===== src/rtl/mem_access_ctrl_pkg.sv =====
// Shared encodings and constants for the memory-stage access controller.
package mem_access_ctrl_pkg;

  localparam int MAX_WAIT = 15;
  localparam int CNT_W    = 4;

  typedef enum logic [1:0] {
    ST_IDLE = 2'b00,
    ST_WAIT = 2'b01,
    ST_ERR  = 2'b10
  } state_t;

endpackage


===== src/rtl/mem_access_ctrl_wait_timer.sv =====
// Saturating counter of cycles spent waiting on the data memory.
module mem_access_ctrl_wait_timer
  import mem_access_ctrl_pkg::*;
(
  input  logic clk,
  input  logic rst,
  input  logic i_clear,
  input  logic i_en,
  output logic o_expired
);

  localparam logic [CNT_W-1:0] LP_LAST = CNT_W'(MAX_WAIT - 1);
  localparam logic [CNT_W-1:0] LP_MAX  = CNT_W'(MAX_WAIT);

  logic [CNT_W-1:0] r_cnt;

  always_ff @(posedge clk or negedge rst) begin
    if (!rst) begin
      r_cnt <= '0;
    end else if (i_clear) begin
      r_cnt <= '0;
    end else if (i_en && (r_cnt != LP_MAX)) begin
      r_cnt <= r_cnt + 1'b1;
    end
  end

  // High during the enabled cycle whose edge brings the count to MAX_WAIT.
  assign o_expired = i_en && (r_cnt == LP_LAST);

endmodule


===== src/rtl/mem_access_ctrl.sv =====
// Memory stage: runs X/M loads/stores against a req/done data memory and owns M/W.
//   state | meaning
//   IDLE  | no access outstanding; M/W follows X/M each cycle
//   WAIT  | request issued, waiting for mem_done (upstream stalled)
//   ERR   | unaligned access or timeout seen; frozen until reset
module mem_access_ctrl
  import mem_access_ctrl_pkg::*;
#(
  parameter int DATA_W = 16,
  parameter int SEL_W  = 3
) (
  input  logic              clk,
  input  logic              rst,
  input  logic              flush,
  input  logic              xm_memRead,
  input  logic              xm_memWriteEn,
  input  logic [DATA_W-1:0] xm_addr,
  input  logic [DATA_W-1:0] xm_wdata,
  input  logic              xm_writeEn,
  input  logic [SEL_W-1:0]  xm_writeRegSel,
  input  logic [DATA_W-1:0] xm_wbData,
  input  logic              xm_halt,
  output logic              mem_req,
  output logic              mem_wr,
  output logic [DATA_W-1:0] mem_addr,
  output logic [DATA_W-1:0] mem_wdata,
  input  logic              mem_done,
  input  logic [DATA_W-1:0] mem_rdata,
  output logic              stall,
  output logic              mw_writeEn,
  output logic [SEL_W-1:0]  mw_writeRegSel,
  output logic [DATA_W-1:0] mw_memData,
  output logic [DATA_W-1:0] mw_wbData,
  output logic              mw_memRead,
  output logic              mw_halt,
  output logic              err
);

  typedef struct packed {
    logic              wen;
    logic [SEL_W-1:0]  sel;
    logic [DATA_W-1:0] data;
    logic [DATA_W-1:0] wb;
    logic              rd;
    logic              halt;
  } mw_t;

  state_t            r_state;
  mw_t               r_mw;
  mw_t               r_pend;
  logic              r_wr;
  logic [DATA_W-1:0] r_addr;
  logic [DATA_W-1:0] r_wdata;
  logic              r_squash;
  logic              r_err;

  mw_t  w_xm;
  logic w_idle;
  logic w_in_wait;
  logic w_access;
  logic w_issue;
  logic w_unaligned;
  logic w_expired;

  // Combinational outputs are gated by rst so nothing leaks out during reset.
  assign w_idle      = rst && (r_state == ST_IDLE);
  assign w_in_wait   = (r_state == ST_WAIT);
  assign w_access    = xm_memRead || xm_memWriteEn;
  assign w_issue     = w_idle && w_access && !flush && !xm_addr[0];
  assign w_unaligned = w_idle && w_access && !flush && xm_addr[0];

  always_comb begin
    w_xm      = '0;
    w_xm.wen  = xm_writeEn;
    w_xm.sel  = xm_writeRegSel;
    w_xm.wb   = xm_wbData;
    w_xm.rd   = xm_memRead && !xm_memWriteEn;
    w_xm.halt = xm_halt;
  end

  mem_access_ctrl_wait_timer u_wait_timer (
    .clk       (clk),
    .rst       (rst),
    .i_clear   ((r_state == ST_IDLE) || (w_in_wait && mem_done)),
    .i_en      (w_in_wait),
    .o_expired (w_expired)
  );

  always_ff @(posedge clk or negedge rst) begin
    if (!rst) begin
      r_state  <= ST_IDLE;
      r_mw     <= '0;
      r_pend   <= '0;
      r_wr     <= 1'b0;
      r_addr   <= '0;
      r_wdata  <= '0;
      r_squash <= 1'b0;
      r_err    <= 1'b0;
    end else begin
      case (r_state)
        ST_IDLE: begin
          if (w_issue) begin
            r_pend   <= w_xm;
            r_wr     <= xm_memWriteEn;
            r_addr   <= xm_addr;
            r_wdata  <= xm_wdata;
            r_squash <= 1'b0;
            r_state  <= ST_WAIT;
          end else if (w_unaligned) begin
            r_mw    <= '0;
            r_err   <= 1'b1;
            r_state <= ST_ERR;
          end else if (flush) begin
            r_mw <= '0;
          end else begin
            r_mw <= w_xm;
          end
        end
        ST_WAIT: begin
          if (mem_done) begin
            // A flush seen at any point during the access turns the result into a bubble.
            if (r_squash || flush) begin
              r_mw <= '0;
            end else begin
              r_mw      <= r_pend;
              r_mw.data <= r_pend.rd ? mem_rdata : '0;
            end
            r_squash <= 1'b0;
            r_state  <= ST_IDLE;
          end else if (w_expired) begin
            r_mw    <= '0;
            r_err   <= 1'b1;
            r_state <= ST_ERR;
          end else if (flush) begin
            r_squash <= 1'b1;
          end
        end
        ST_ERR:  r_state <= ST_ERR;
        default: r_state <= ST_IDLE;
      endcase
    end
  end

  assign mem_req   = w_issue;
  assign mem_wr    = w_issue ? xm_memWriteEn : r_wr;
  assign mem_addr  = w_issue ? xm_addr : r_addr;
  assign mem_wdata = w_issue ? xm_wdata : r_wdata;
  assign stall     = w_issue || w_unaligned || (w_in_wait && !mem_done) || (r_state == ST_ERR);

  assign mw_writeEn     = r_mw.wen;
  assign mw_writeRegSel = r_mw.sel;
  assign mw_memData     = r_mw.data;
  assign mw_wbData      = r_mw.wb;
  assign mw_memRead     = r_mw.rd;
  assign mw_halt        = r_mw.halt;
  assign err            = r_err;

endmodule


===== config.mk =====
export PLATFORM = asap7
export DESIGN_NAME = mem_access_ctrl
export DESIGN_NICKNAME = d
export VERILOG_FILES = /design/src/rtl/mem_access_ctrl_pkg.sv /design/src/rtl/mem_access_ctrl_wait_timer.sv /design/src/rtl/mem_access_ctrl.sv
export SDC_FILE = /design/constraint.sdc
export NUM_CORES = 1
export LEC_CHECK = 0
export CORE_MARGIN = 2
export CORE_UTILIZATION = 60
export CORNER = TC
export DETAILED_ROUTE_END_ITERATION = 16
export DONT_BUFFER_PORTS = 1
export PLACE_DENSITY = 0.77
export SLEW_MARGIN = 20
export SYNTH_ARGS = -nofsm -noshare
export SYNTH_HDL_FRONTEND = slang
export SYNTH_SLANG_ARGS = --single-unit

===== constraint.sdc =====
# times in ps, capacitances in fF
create_clock -name clk -period 570 [get_ports clk]
set_clock_uncertainty 5 [all_clocks]
set_input_delay 142.5 -clock clk [delete_from_list [all_inputs] [get_ports clk]]
set_output_delay 142.5 -clock clk [all_outputs]
set_load 0.5 [all_outputs]

==> summary.md, run 1 <==
| Metric | Value |
|---|---|
| Cells after synthesis | `461` |
| Tmin final | `574 ps` |
| Ports | `between 100 and 150` |
| Routability cong. | `0.560` |
| Fraction of layout cells with a size suffix above 1 | `0.163` |
| Worst reg2reg startpoint | `r_state[1]` |
| M2 Use GR | `0.154` |
| Area grow syn2layout | `8.27%` |
| Slew @ Worst Pin | `235 ps` |
| Worst reg2reg path endpoint | `mw_wbData[5]` |
| First-pass GRT wire length | `2250 um` |
| Height of the die | `14.9 um` |
| DP Area | `74.8 um2` |
| Comb power frac | `0.365` |
| Status | `finished, violations left` |
| Ys Warns | `1` |
| Worst slew margin | `0.266` |
| Final std cells w/o fill | `approximately 630` |
| Final net count | `slightly above 600` |
| Worst Slack Setup Final | `-4.48 ps` |
| GRT overflow | `0` |
| Crit path kind | `primary input to output port` |
| Maxcap violations | `0` |
| Detailed-route wire length | `~1500 um` |
| Post-synthesis average cell area | `0.153 um2` |
| Fill cell count | `609` |
| Pwr/cell area | `about 9700 mW/mm2` |
| Worst min path class | `primary input to async pin` |
| CTS Root Cell | `BUFx4` |
| Cts bufs inserted | `9` |
| Xor/xnor share of the synthesized area | `0.00227` |
| Antenna Cells | `0` |
| RSZ-0062 raised after global routing | `false` |
| Worst Path Max Fanout | `103` |
| Cts hold-fix bufs | `0` |
| Die area | `221 um2` |
| Commonest cells after routing, fill and taps aside | `101 x DFFASRHQNx1, 101 x TIEHIx1, 69 x INVx1` |
| CTS max path bufs | `2` |
| Most used routing layer | `M2` |
| Detailed Place HPWL | `1080 um` |
| Post-synth top area share | `0.542` |
| Final period util | `1.01` |
| Post-synth cell types | `29` |
| Switching share of power | `0.330` |
| Post-synthesis compound-gate area fraction | `0.223` |
| Total track usage | `0.0783` |
| Fin. max-slew vios | `0` |
| Final setup vio count | `2` |
| Antenna-violating nets left | `0` |
| Post-Place Setup Slack | `66.2 ps` |
| Number of remaining DRC errors | `0` |
| Utilization after layout | `0.673` |
| Total clock sinks | `slightly above 100` |
| Vias/cell | `a little over 7` |
| Crit start category | `primary input` |
| Post_cts resized | `0` |
| Starting DRT DRC Count | `154` |
| Post-synthesis cell area | `70.7 um2` |
| Max VDD drop | `5.59 mV` |
| Routed vias | `4544` |
| Initial Util | `0.622` |
| Critical Path Sink Type | `output port` |
| Pre-Repair DR Iteration Count | `4` |
| Yosys top cell by area | `DFFASRHQNx1` |
| Largest net degree at the start of global routing | `104` |
| CORE AREA | `114 um2` |
| CTS tree | `done` |
| M3 usage | `0.140` |
| Net Switching | `0.245 mW` |
| Total setup buffers inserted after CTS | `0` |
| Simple-gate share of the synthesized area | `0.140` |
| Post-synthesis adder-cell area fraction | `0` |
| H-tree depth | `3` |
| DR WL/cell | `2.31 um` |
| Register area share after synthesis | `0.542` |
| Number of port buffers | `0` |
| Vias in the first global route | `between 4000 and 5000` |
| Violated checks | `negative setup slack` |
| Clock Latency Late Sink | `66 ps` |
| Final Hold Fails | `0` |
| Crit path DAT | `427 ps` |
| Leak Pwr | `~44 nW` |
| Main combinational cell family by area after synthesis | `compound AO/OA/AOI/OAI gates` |
| R2r setup slk | `181 ps` |
| WP data required | `423 ps` |
| Synth Register Bits | `101` |
| Worst Hold Slack | `around 44 ps` |
| Cells after DPL | `~620` |
| R2R depth | `5` |
| Post-Layout Inst Area | `76.5 um2` |
| Sequential share of power | `0.478` |
| Internal power | `0.497 mW` |
| Clock network power share | `0.157` |
| GR M4 Demand/Resource | `0.0450` |
| FP Rows | `39` |
| Fmax | `1740 MHz` |
| Dominant cells by area after synthesis | `DFFASRHQNx1 54%, AO21x1 8.2%, INVx1 4.3%` |
| Clock-pin transition on the worst setup and hold timing paths | `29 ps` |
| Die width | `14.9 um` |
==> cell usage after synthesis (all sizes together) <==
cell type and n:
OR4 2, NOR2 35, AO32 18, AND2 4, XOR2 1, AO221 1, OR3 2, OA21 24
INV 70, OR2 3, BUF 32, AO21 86, NAND2 29, TIEHI 1, DFFASRHQN 101, NOR3 1
AND5 2, AO22 21, AND3 24, OAI21 4
==> power by group through the flow <==
stage	clock network, mW	registers, mW	logic (mW)
2_1_floorplan	0	0.353	0.262
3_3_place_gp	0	0.360	0.270
3_5_place_dp	0	0.361	0.273
4_1_cts	0.117	0.355	0.274
5_1_grt	0.124	0.359	0.289
6_report	0.116	0.354	0.271
==> final cells by class <==
cell class,instances,area (um2),share of cell area
Sequential cell,101,38.3,0.500
Inverter,70,3.09,0.0404
Tie cell,101,4.42,0.0577
Timing Repair Buffer,8,0.933,0.0122
Multi-Input combinational cell,257,25.8,0.337
Clock inverter,2,0.175,0.00229
Tap cell,78,2.27,0.0297
Clock buffer,14,1.55,0.0202
==> worst max-delay path, cell delays in order <==
cell	delay [ps]
AND5x2	73
NAND2x2	17
INVx3	32
BUFx6f	43
NAND2x1	33
OAI21x1	17
==> cells by family (layout without fill, tap and decap cells) <==
logic type,Yosys count,in the layout
AOI/OAI and AO/OA,154,154
and+or+nand+nor,102,102
buffers and inverters,102,94
DFF,101,101
other,1,101
xor gates and xnor gates,1,1
==> routing by layer <==
metal  routed length (um)  up-vias  share of wire
M7                      0        -              0
M3                    633      388           0.43
M6                      0        0              0
M4                    205      107           0.14
M2                    462     2443           0.32
M5                    157        0           0.11
M1                      -     1606              -
==> how the worst max path moves through the flow <==
stage                        from  slack, ps            to  cells after the start
floorplan           xm_memWriteEn        102  mem_addr[15]                      8
global placement              rst         70  mem_wdata[3]                      6
detailed placement            rst         66  mem_wdata[3]                      6
CTS                    r_state[1]         63  mem_addr[11]                      6
global route                  rst         27  mem_addr[11]                      6
finish                        rst         -4        mem_wr                      6
==> flip-flops by register name, summed over array words and instances (netlist names) <==
register and count:
err 1, r_state 2, mw_wbData 16, mw_writeEn 1, u_wait_timer.r_cnt 4, r_addr 16
mw_memData 16, r_pend 22, mw_writeRegSel 3, mw_memRead 1, r_squash 1, r_wr 1
mw_halt 1, r_wdata 16
==> through the flow <==
stage                     setup TNS, ps  total power, mW
final                             -4.83            0.741
after detailed placement              0            0.633
after floorplan                       0            0.615
after CTS                             0            0.746
after global placement                0            0.630
after global routing                  0            0.772
(Power assumes the default switching activity.)
==> run 2: changes to the inputs <==
CORE_MARGIN = default   (was 2)
==> summary.md, run 2 (same netlist as run 1, synthesis figures left out) <==
| Metric | Value |
|---|---|
| Status | `finished clean (was finished, violations left)` |
| Clock network power share | `0.163 (was 0.157)` |
| Cells after DPL | `616 (was 615)` |
| Routability cong. | `0.556 (was 0.560)` |
| Detailed Place HPWL | `945 um (was 1080 um)` |
| H-tree depth | `3 (unchanged)` |
| WP data required | `423 ps (about the same)` |
| GRT overflow | `0 (unchanged)` |
| Crit start category | `flop (was primary input)` |
| M4 WL post-DR | `204 um (was 205 um)` |
| Detailed-route wire length | `1330 um (was 1460 um)` |
| DP Area | `74.8 um2 (about the same)` |
| Final std cells w/o fill | `632 (was 631)` |
| Cts hold-fix bufs | `0 (unchanged)` |
| Buf/Inv on CP | `2 (unchanged)` |
| Total clock sinks | `101 (unchanged)` |
| Clock-pin transition on the worst setup and hold timing paths | `29 ps (about the same)` |
| Reg with most FFs | `r_pend (unchanged)` |
| Worst Hold Slack | `43.3 ps (was 43.9 ps)` |
| Final period util | `0.878 (was 1.01)` |
| DR WL/cell | `2.11 um (was 2.31 um)` |
| Pwr/cell area | `9750 mW/mm2 (was 9690 mW/mm2)` |
| Critical Path Sink Type | `output port (unchanged)` |
| Number of port buffers | `0 (unchanged)` |
| Crit path DAT | `353 ps (was 427 ps)` |
| Worst min path class | `primary input to async pin (unchanged)` |
| Die area | `165 um2 (was 221 um2)` |
| Post_cts resized | `0 (unchanged)` |
| Final net count | `624 (was 623)` |
| Worst slew margin | `0.441 (was 0.266)` |
| Crit-path max cell delay | `94 ps (was 73 ps)` |
| Die width | `12.9 um (was 14.9 um)` |
| Worst Slack Setup Final | `69.7 ps (was -4.48 ps)` |
| Clock Latency Late Sink | `66 ps (about the same)` |
| Starting DRT DRC Count | `148 (was 154)` |
| Slew @ Worst Pin | `179 ps (was 235 ps)` |
| Comb power frac | `0.363 (was 0.365)` |
| Commonest cells after routing, fill and taps aside | `101 x DFFASRHQNx1, 101 x TIEHIx1, 69 x INVx1 (unchanged)` |
| Number of remaining DRC errors | `0 (unchanged)` |
| Final setup vio count | `0 (was 2)` |
| Crit-path slowest cell | `DFFASRHQNx1 (was AND5x2)` |
| CORE AREA | `114 um2 (unchanged)` |
| Worst Path Max Fanout | `31 (was 103)` |
| Ports | `149 (unchanged)` |
| Delay-heaviest family, CP | `flip-flops (was simple AND/OR/NAND/NOR gates)` |
| Total setup buffers inserted after CTS | `0 (unchanged)` |
| Routed length on M3 | `592 um (was 633 um)` |
| Final Hold Fails | `0 (unchanged)` |
| Total track usage | `0.0959 (was 0.0783)` |
| Vias/cell | `7.20 (about the same)` |
| Largest net degree at the start of global routing | `104 (unchanged)` |
| FP Rows | `39 (unchanged)` |
| Internal power | `0.500 mW (was 0.497 mW)` |
| Critical-path cell list | `AND5x2 -> NAND2x2 -> INVx3 -> BUFx6f -> NOR2x2 -> AO21x2 (was AND5x2 -> NAND2x2 -> INVx3 -> BUFx6f -> NAND2x1 -> OAI21x1)` |
| Fmax | `2000 MHz (was 1740 MHz)` |
| Net Switching | `0.248 mW (was 0.245 mW)` |
| Initial Util | `0.622 (unchanged)` |
| Leak Pwr | `44.4 nW (was 44.3 nW)` |
| Crit path kind | `flop to output port (was primary input to output port)` |
| Switching share of power | `0.331 (was 0.330)` |
| Antenna Cells | `0 (unchanged)` |
| Antenna-violating nets left | `0 (unchanged)` |
| Pre-Repair DR Iteration Count | `4 (unchanged)` |
| CTS tree | `done (unchanged)` |
| M2 WL | `412 um (was 462 um)` |
| Vias in the first global route | `4247 (was 4096)` |
| Sequential share of power | `0.474 (was 0.478)` |
| Max VDD drop | `5.16 mV (was 5.59 mV)` |
| Post-Place Setup Slack | `81.4 ps (was 66.2 ps)` |
| Setup TNS | `0 ps (was -4.83 ps)` |
| Max reg flops | `22 (unchanged)` |
| Tmin final | `500 ps (was 574 ps)` |
| CTS max path bufs | `2 (unchanged)` |
| Fin. max-slew vios | `0 (unchanged)` |
| Post-Layout Inst Area | `76.7 um2 (was 76.5 um2)` |
| Fraction of layout cells with a size suffix above 1 | `0.164 (was 0.163)` |
| Routed vias | `4553 (was 4544)` |
| Maxcap violations | `0 (unchanged)` |
| Area grow syn2layout | `8.48% (was 8.27%)` |
| Cts bufs inserted | `9 (unchanged)` |
| First-pass GRT wire length | `2050 um (was 2250 um)` |
| Height of the die | `12.9 um (was 14.9 um)` |
| RSZ-0062 raised after global routing | `false (unchanged)` |
| CTS Root Cell | `BUFx4 (unchanged)` |
run 2: cell count changes in the layout (fill, tap and decap cells not counted), sizes merged:
| cell | delta |
|---|---|
| INV | +2 |
| BUF | -1 |
run 2: layout make-up:
cell class,count,area (um2)
multi-input cells,257,25.8
tie cells,101,4.42
inverters,70,3.09
clock inverters,4,0.335
clock buffers,12,1.50
repair buffers,9,0.962
flip-flops and latches,101,38.3
well taps,78,2.27
fillers,597,37.0
run 2: final timing paths:
check,slack (ps),start,endpoint,cells after the start
min reg2reg,54,r_wr,r_wr,1
max,70,r_state[1],mem_wdata[1],6
min in group clk,54,r_wr,r_wr,1
max in group asynchronous,477,rst,r_wdata[5],0
min,43,rst,r_pend[3],0
max reg2reg,184,r_state[1],mw_memData[4],5
run 2: metal layers:
layer	global-route usage	part of all wire	up-vias
M2	0.207	0.31	2454
M4	0.0442	0.15	97
M3	0.173	0.44	392
M6	0	0	0
M1	-	-	1608
M5	0.0571	0.092	2
M7	0	0	-
run 2: power groups by stage:
stage / sequential [mW] / clock, mW / combinational, mW
after floorplan: 0.353 / 0 / 0.262
after global placement: 0.360 / 0 / 0.267
after detailed placement: 0.361 / 0 / 0.271
after CTS: 0.355 / 0.123 / 0.273
after global routing: 0.359 / 0.129 / 0.288
final: 0.354 / 0.122 / 0.272
run 2: worst reg2reg max path, stage by stage, from the launching register on:
cell and delay, ps:
DFFASRHQNx1 94, AND5x2 51, BUFx3 41, AO221x2 93, BUFx6f 51, AO32x1 33
run 2: per-stage QoR:
stage                     total power, mW   util
after floorplan                     0.615      -
after global placement              0.627  0.658
after detailed placement            0.632  0.658
after CTS                           0.751  0.674
after global routing                0.775  0.674
final                               0.747  0.674
==> run 3: changes to the inputs <==
CORE_MARGIN = 0.5   (was default)
SYNTH_HIERARCHICAL = 1   (was default)
SYNTH_MINIMUM_KEEP_SIZE = 0   (was default)
==> summary.md, run 3 <==
| Metric | Value |
|---|---|
| Maxcap violations | `0 (unchanged)` |
| Slew @ Worst Pin | `170 ps (was 179 ps)` |
| Max reg flops | `22 (unchanged)` |
| Fin. max-slew vios | `0 (unchanged)` |
| CTS Root Cell | `BUFx4 (unchanged)` |
| RSZ-0062 raised after global routing | `false (unchanged)` |
| CTS tree | `done (unchanged)` |
| Post-synthesis cell area | `71.9 um2 (was 70.7 um2)` |
| M2 Use GR | `0.249 (was 0.207)` |
| H-tree depth | `3 (unchanged)` |
| Ports | `149 (unchanged)` |
| Setup TNS | `0 ps (unchanged)` |
| Crit-path slowest cell | `OR5x1 (was DFFASRHQNx1)` |
| Post_cts resized | `0 (unchanged)` |
| Antenna-violating nets left | `0 (unchanged)` |
| Most frequent cell after synthesis | `DFFASRHQNx1 (unchanged)` |
| Fraction of layout cells with a size suffix above 1 | `0.135 (was 0.164)` |
| Die area | `143 um2 (was 165 um2)` |
| Critical-path cell list | `INVx1 -> OR5x1 -> INVx5 -> BUFx6f -> NOR2x2 -> AO21x2 (was AND5x2 -> NAND2x2 -> INVx3 -> BUFx6f -> NOR2x2 -> AO21x2)` |
| Sequential share of power | `0.507 (was 0.474)` |
| Comb power frac | `0.326 (was 0.363)` |
| Worst reg2reg startpoint | `r_state[0] (was r_state[1])` |
| Crit path DAT | `408 ps (was 353 ps)` |
| Post-Layout Inst Area | `77.7 um2 (was 76.7 um2)` |
| Height of the die | `11.9 um (was 12.9 um)` |
| Vias in the first global route | `4152 (was 4247)` |
| Final setup vio count | `0 (unchanged)` |
| Crit-path max cell delay | `57 ps (was 94 ps)` |
| Commonest cells after routing, fill and taps aside | `101 x DFFASRHQNx1, 101 x TIEHIx1, 76 x AO21x1 (was 101 x DFFASRHQNx1, 101 x TIEHIx1, 69 x INVx1)` |
| Synth Register Bits | `101 (unchanged)` |
| Internal power | `0.518 mW (was 0.500 mW)` |
| Routed vias | `4475 (was 4553)` |
| Clock-pin transition on the worst setup and hold timing paths | `25 ps (was 29 ps)` |
| CTS max path bufs | `2 (unchanged)` |
| First-pass GRT wire length | `1920 um (was 2050 um)` |
| Net Switching | `0.230 mW (was 0.248 mW)` |
| Ys Warns | `33 (was 1)` |
| Critical Path Sink Type | `output port (unchanged)` |
| Detailed-route wire length | `1220 um (was 1330 um)` |
| Antenna Cells | `0 (unchanged)` |
| Area grow syn2layout | `8.03% (was 8.48%)` |
| Total clock sinks | `101 (unchanged)` |
| GRT overflow | `0 (unchanged)` |
| Synth cell count leaders | `101 x DFFASRHQNx1, 76 x AO21x1, 72 x INVx1 (was 101 x DFFASRHQNx1, 69 x INVx1, 66 x AO21x1)` |
| Final net count | `631 (was 624)` |
| Total setup buffers inserted after CTS | `0 (unchanged)` |
| Final period util | `0.974 (was 0.878)` |
| Max VDD drop | `5.55 mV (was 5.16 mV)` |
| Cts hold-fix bufs | `0 (unchanged)` |
| FP Rows | `40 (was 39)` |
| Fmax | `1800 MHz (was 2000 MHz)` |
| DP Area | `75.7 um2 (was 74.8 um2)` |
| Routed length on M3 | `559 um (was 592 um)` |
| WP data required | `423 ps (about the same)` |
| Clock Latency Late Sink | `65 ps (was 66 ps)` |
| Post-synth top area share | `0.532 (was 0.542)` |
| Status | `finished clean (unchanged)` |
| Post-synthesis average cell area | `0.153 um2 (about the same)` |
| DR WL/cell | `1.90 um (was 2.11 um)` |
| Cts bufs inserted | `9 (unchanged)` |
| Pre-Repair DR Iteration Count | `4 (unchanged)` |
| Starting DRT DRC Count | `86 (was 148)` |
| Worst Hold Slack | `46.0 ps (was 43.3 ps)` |
| CORE AREA | `118 um2 (was 114 um2)` |
| Post-synth cell types | `33 (was 29)` |
| Switching share of power | `0.308 (was 0.331)` |
| GR M4 Demand/Resource | `0.0426 (was 0.0442)` |
| Pwr Total | `0.748 mW (was 0.747 mW)` |
| Predominant post-synthesis flop cell | `DFFASRHQNx1 (unchanged)` |
| Tmin final | `555 ps (was 500 ps)` |
| Die width | `11.9 um (was 12.9 um)` |
| Total track usage | `0.107 (was 0.0959)` |
| Final std cells w/o fill | `641 (was 632)` |
| Number of port buffers | `0 (unchanged)` |
| Critical Path Source | `rst (was r_state[1])` |
| FFs w/ async S/R, synth | `1.00 (unchanged)` |
| M2 WL | `419 um (was 412 um)` |
| M3 usage | `0.203 (was 0.173)` |
| Crit path kind | `primary input to output port (was flop to output port)` |
| Buf/Inv on CP | `3 (was 2)` |
| Register area share after synthesis | `0.532 (was 0.542)` |
| Worst slew margin | `0.468 (was 0.441)` |
| Worst Path Max Fanout | `104 (was 31)` |
| M4 WL post-DR | `173 um (was 204 um)` |
| Initial Util | `0.611 (was 0.622)` |
| Delay-heaviest family, CP | `buffers and inverters (was flip-flops)` |
| Vias/cell | `6.98 (was 7.20)` |
| Dominant cells by area after synthesis | `DFFASRHQNx1 53%, AO21x1 9.2%, NOR2x1 6.7% (was DFFASRHQNx1 54%, AO21x1 8.2%, INVx1 4.3%)` |
| Number of remaining DRC errors | `0 (unchanged)` |
| Cells after synthesis | `471 (was 461)` |
| Reg with most FFs | `r_pend (unchanged)` |
| Pwr/cell area | `9630 mW/mm2 (was 9750 mW/mm2)` |
| Crit start category | `primary input (was flop)` |
| Detailed Place HPWL | `846 um (was 945 um)` |
| Largest net degree at the start of global routing | `105 (was 104)` |
| Routability cong. | `0.576 (was 0.556)` |
| Leak Pwr | `45.4 nW (was 44.4 nW)` |
| Most used routing layer | `M2 (unchanged)` |
| Cells after DPL | `625 (was 616)` |
| Final Hold Fails | `0 (unchanged)` |
| Worst min path class | `primary input to async pin (unchanged)` |
| Yosys top cell by area | `DFFASRHQNx1 (unchanged)` |
| Clock network power share | `0.166 (was 0.163)` |
==> run 3: changes by cell type after synthesis, sizes merged, moves of 18 or more <==
cell / change
NAND2: -26
NOR2: +23
AOI22: +22
OA211: +22
OA21: -21
OR3: +21
AND3: -19
AO32: -18
==> run 3: layer usage <==
metal,up-vias,share of wire
M1,1647,-
M2,2382,0.34
M3,370,0.46
M4,76,0.14
M5,0,0.052
M6,0,0
M7,-,0
==> run 3: per-stage QoR <==
step / setup WS [ps] / util
final: 14.8 / 0.660
after global routing: 29.1 / 0.660
after CTS: 48.2 / 0.660
after detailed placement: 78.0 / 0.643
after global placement: 80.8 / 0.643
after floorplan: 112 / -
==> run 3: worst paths after layout <==
| kind | endpoint | slack, ps | depth (start not counted) |
|---|---|---|---|
| min in group clk | mw_wbData[11] | 51 | 1 |
| setup reg to reg | mw_wbData[2] | 130 | 8 |
| hold / removal | mw_memData[11] | 46 | 0 |
| hold reg to reg | mw_wbData[11] | 51 | 1 |
| setup / recovery | mem_wdata[14] | 15 | 6 |
| max in group asynchronous | u_wait_timer/r_cnt[1] | 459 | 0 |
==> run 3: logic make-up (layout without fill, tap and decap cells) <==
group,Yosys count,count (layout),synth area share
compound gates,159,159,0.239
simple gates,102,102,0.130
other cells,2,101,0.00122
flops,101,101,0.532
buf+inv,107,98,0.0981
==> run 3: power groups by stage <==
stage | registers (mW) | clock network, mW | logic, mW
floorplan | 0.375 | 0 | 0.235
global placement | 0.385 | 0 | 0.241
detailed placement | 0.384 | 0 | 0.245
CTS | 0.380 | 0.126 | 0.245
global route | 0.385 | 0.132 | 0.259
finish | 0.380 | 0.125 | 0.244
==> run 3: cell type report <==
class,count,area [um2]
Inverter,74,3.32
Timing Repair Buffer,8,0.875
Multi-Input combinational cell,261,26.5
Tap cell,80,2.33
Sequential cell,101,38.3
Clock inverter,2,0.146
Clock buffer,14,1.82
Fill cell,586,40.1
Tie cell,101,4.42
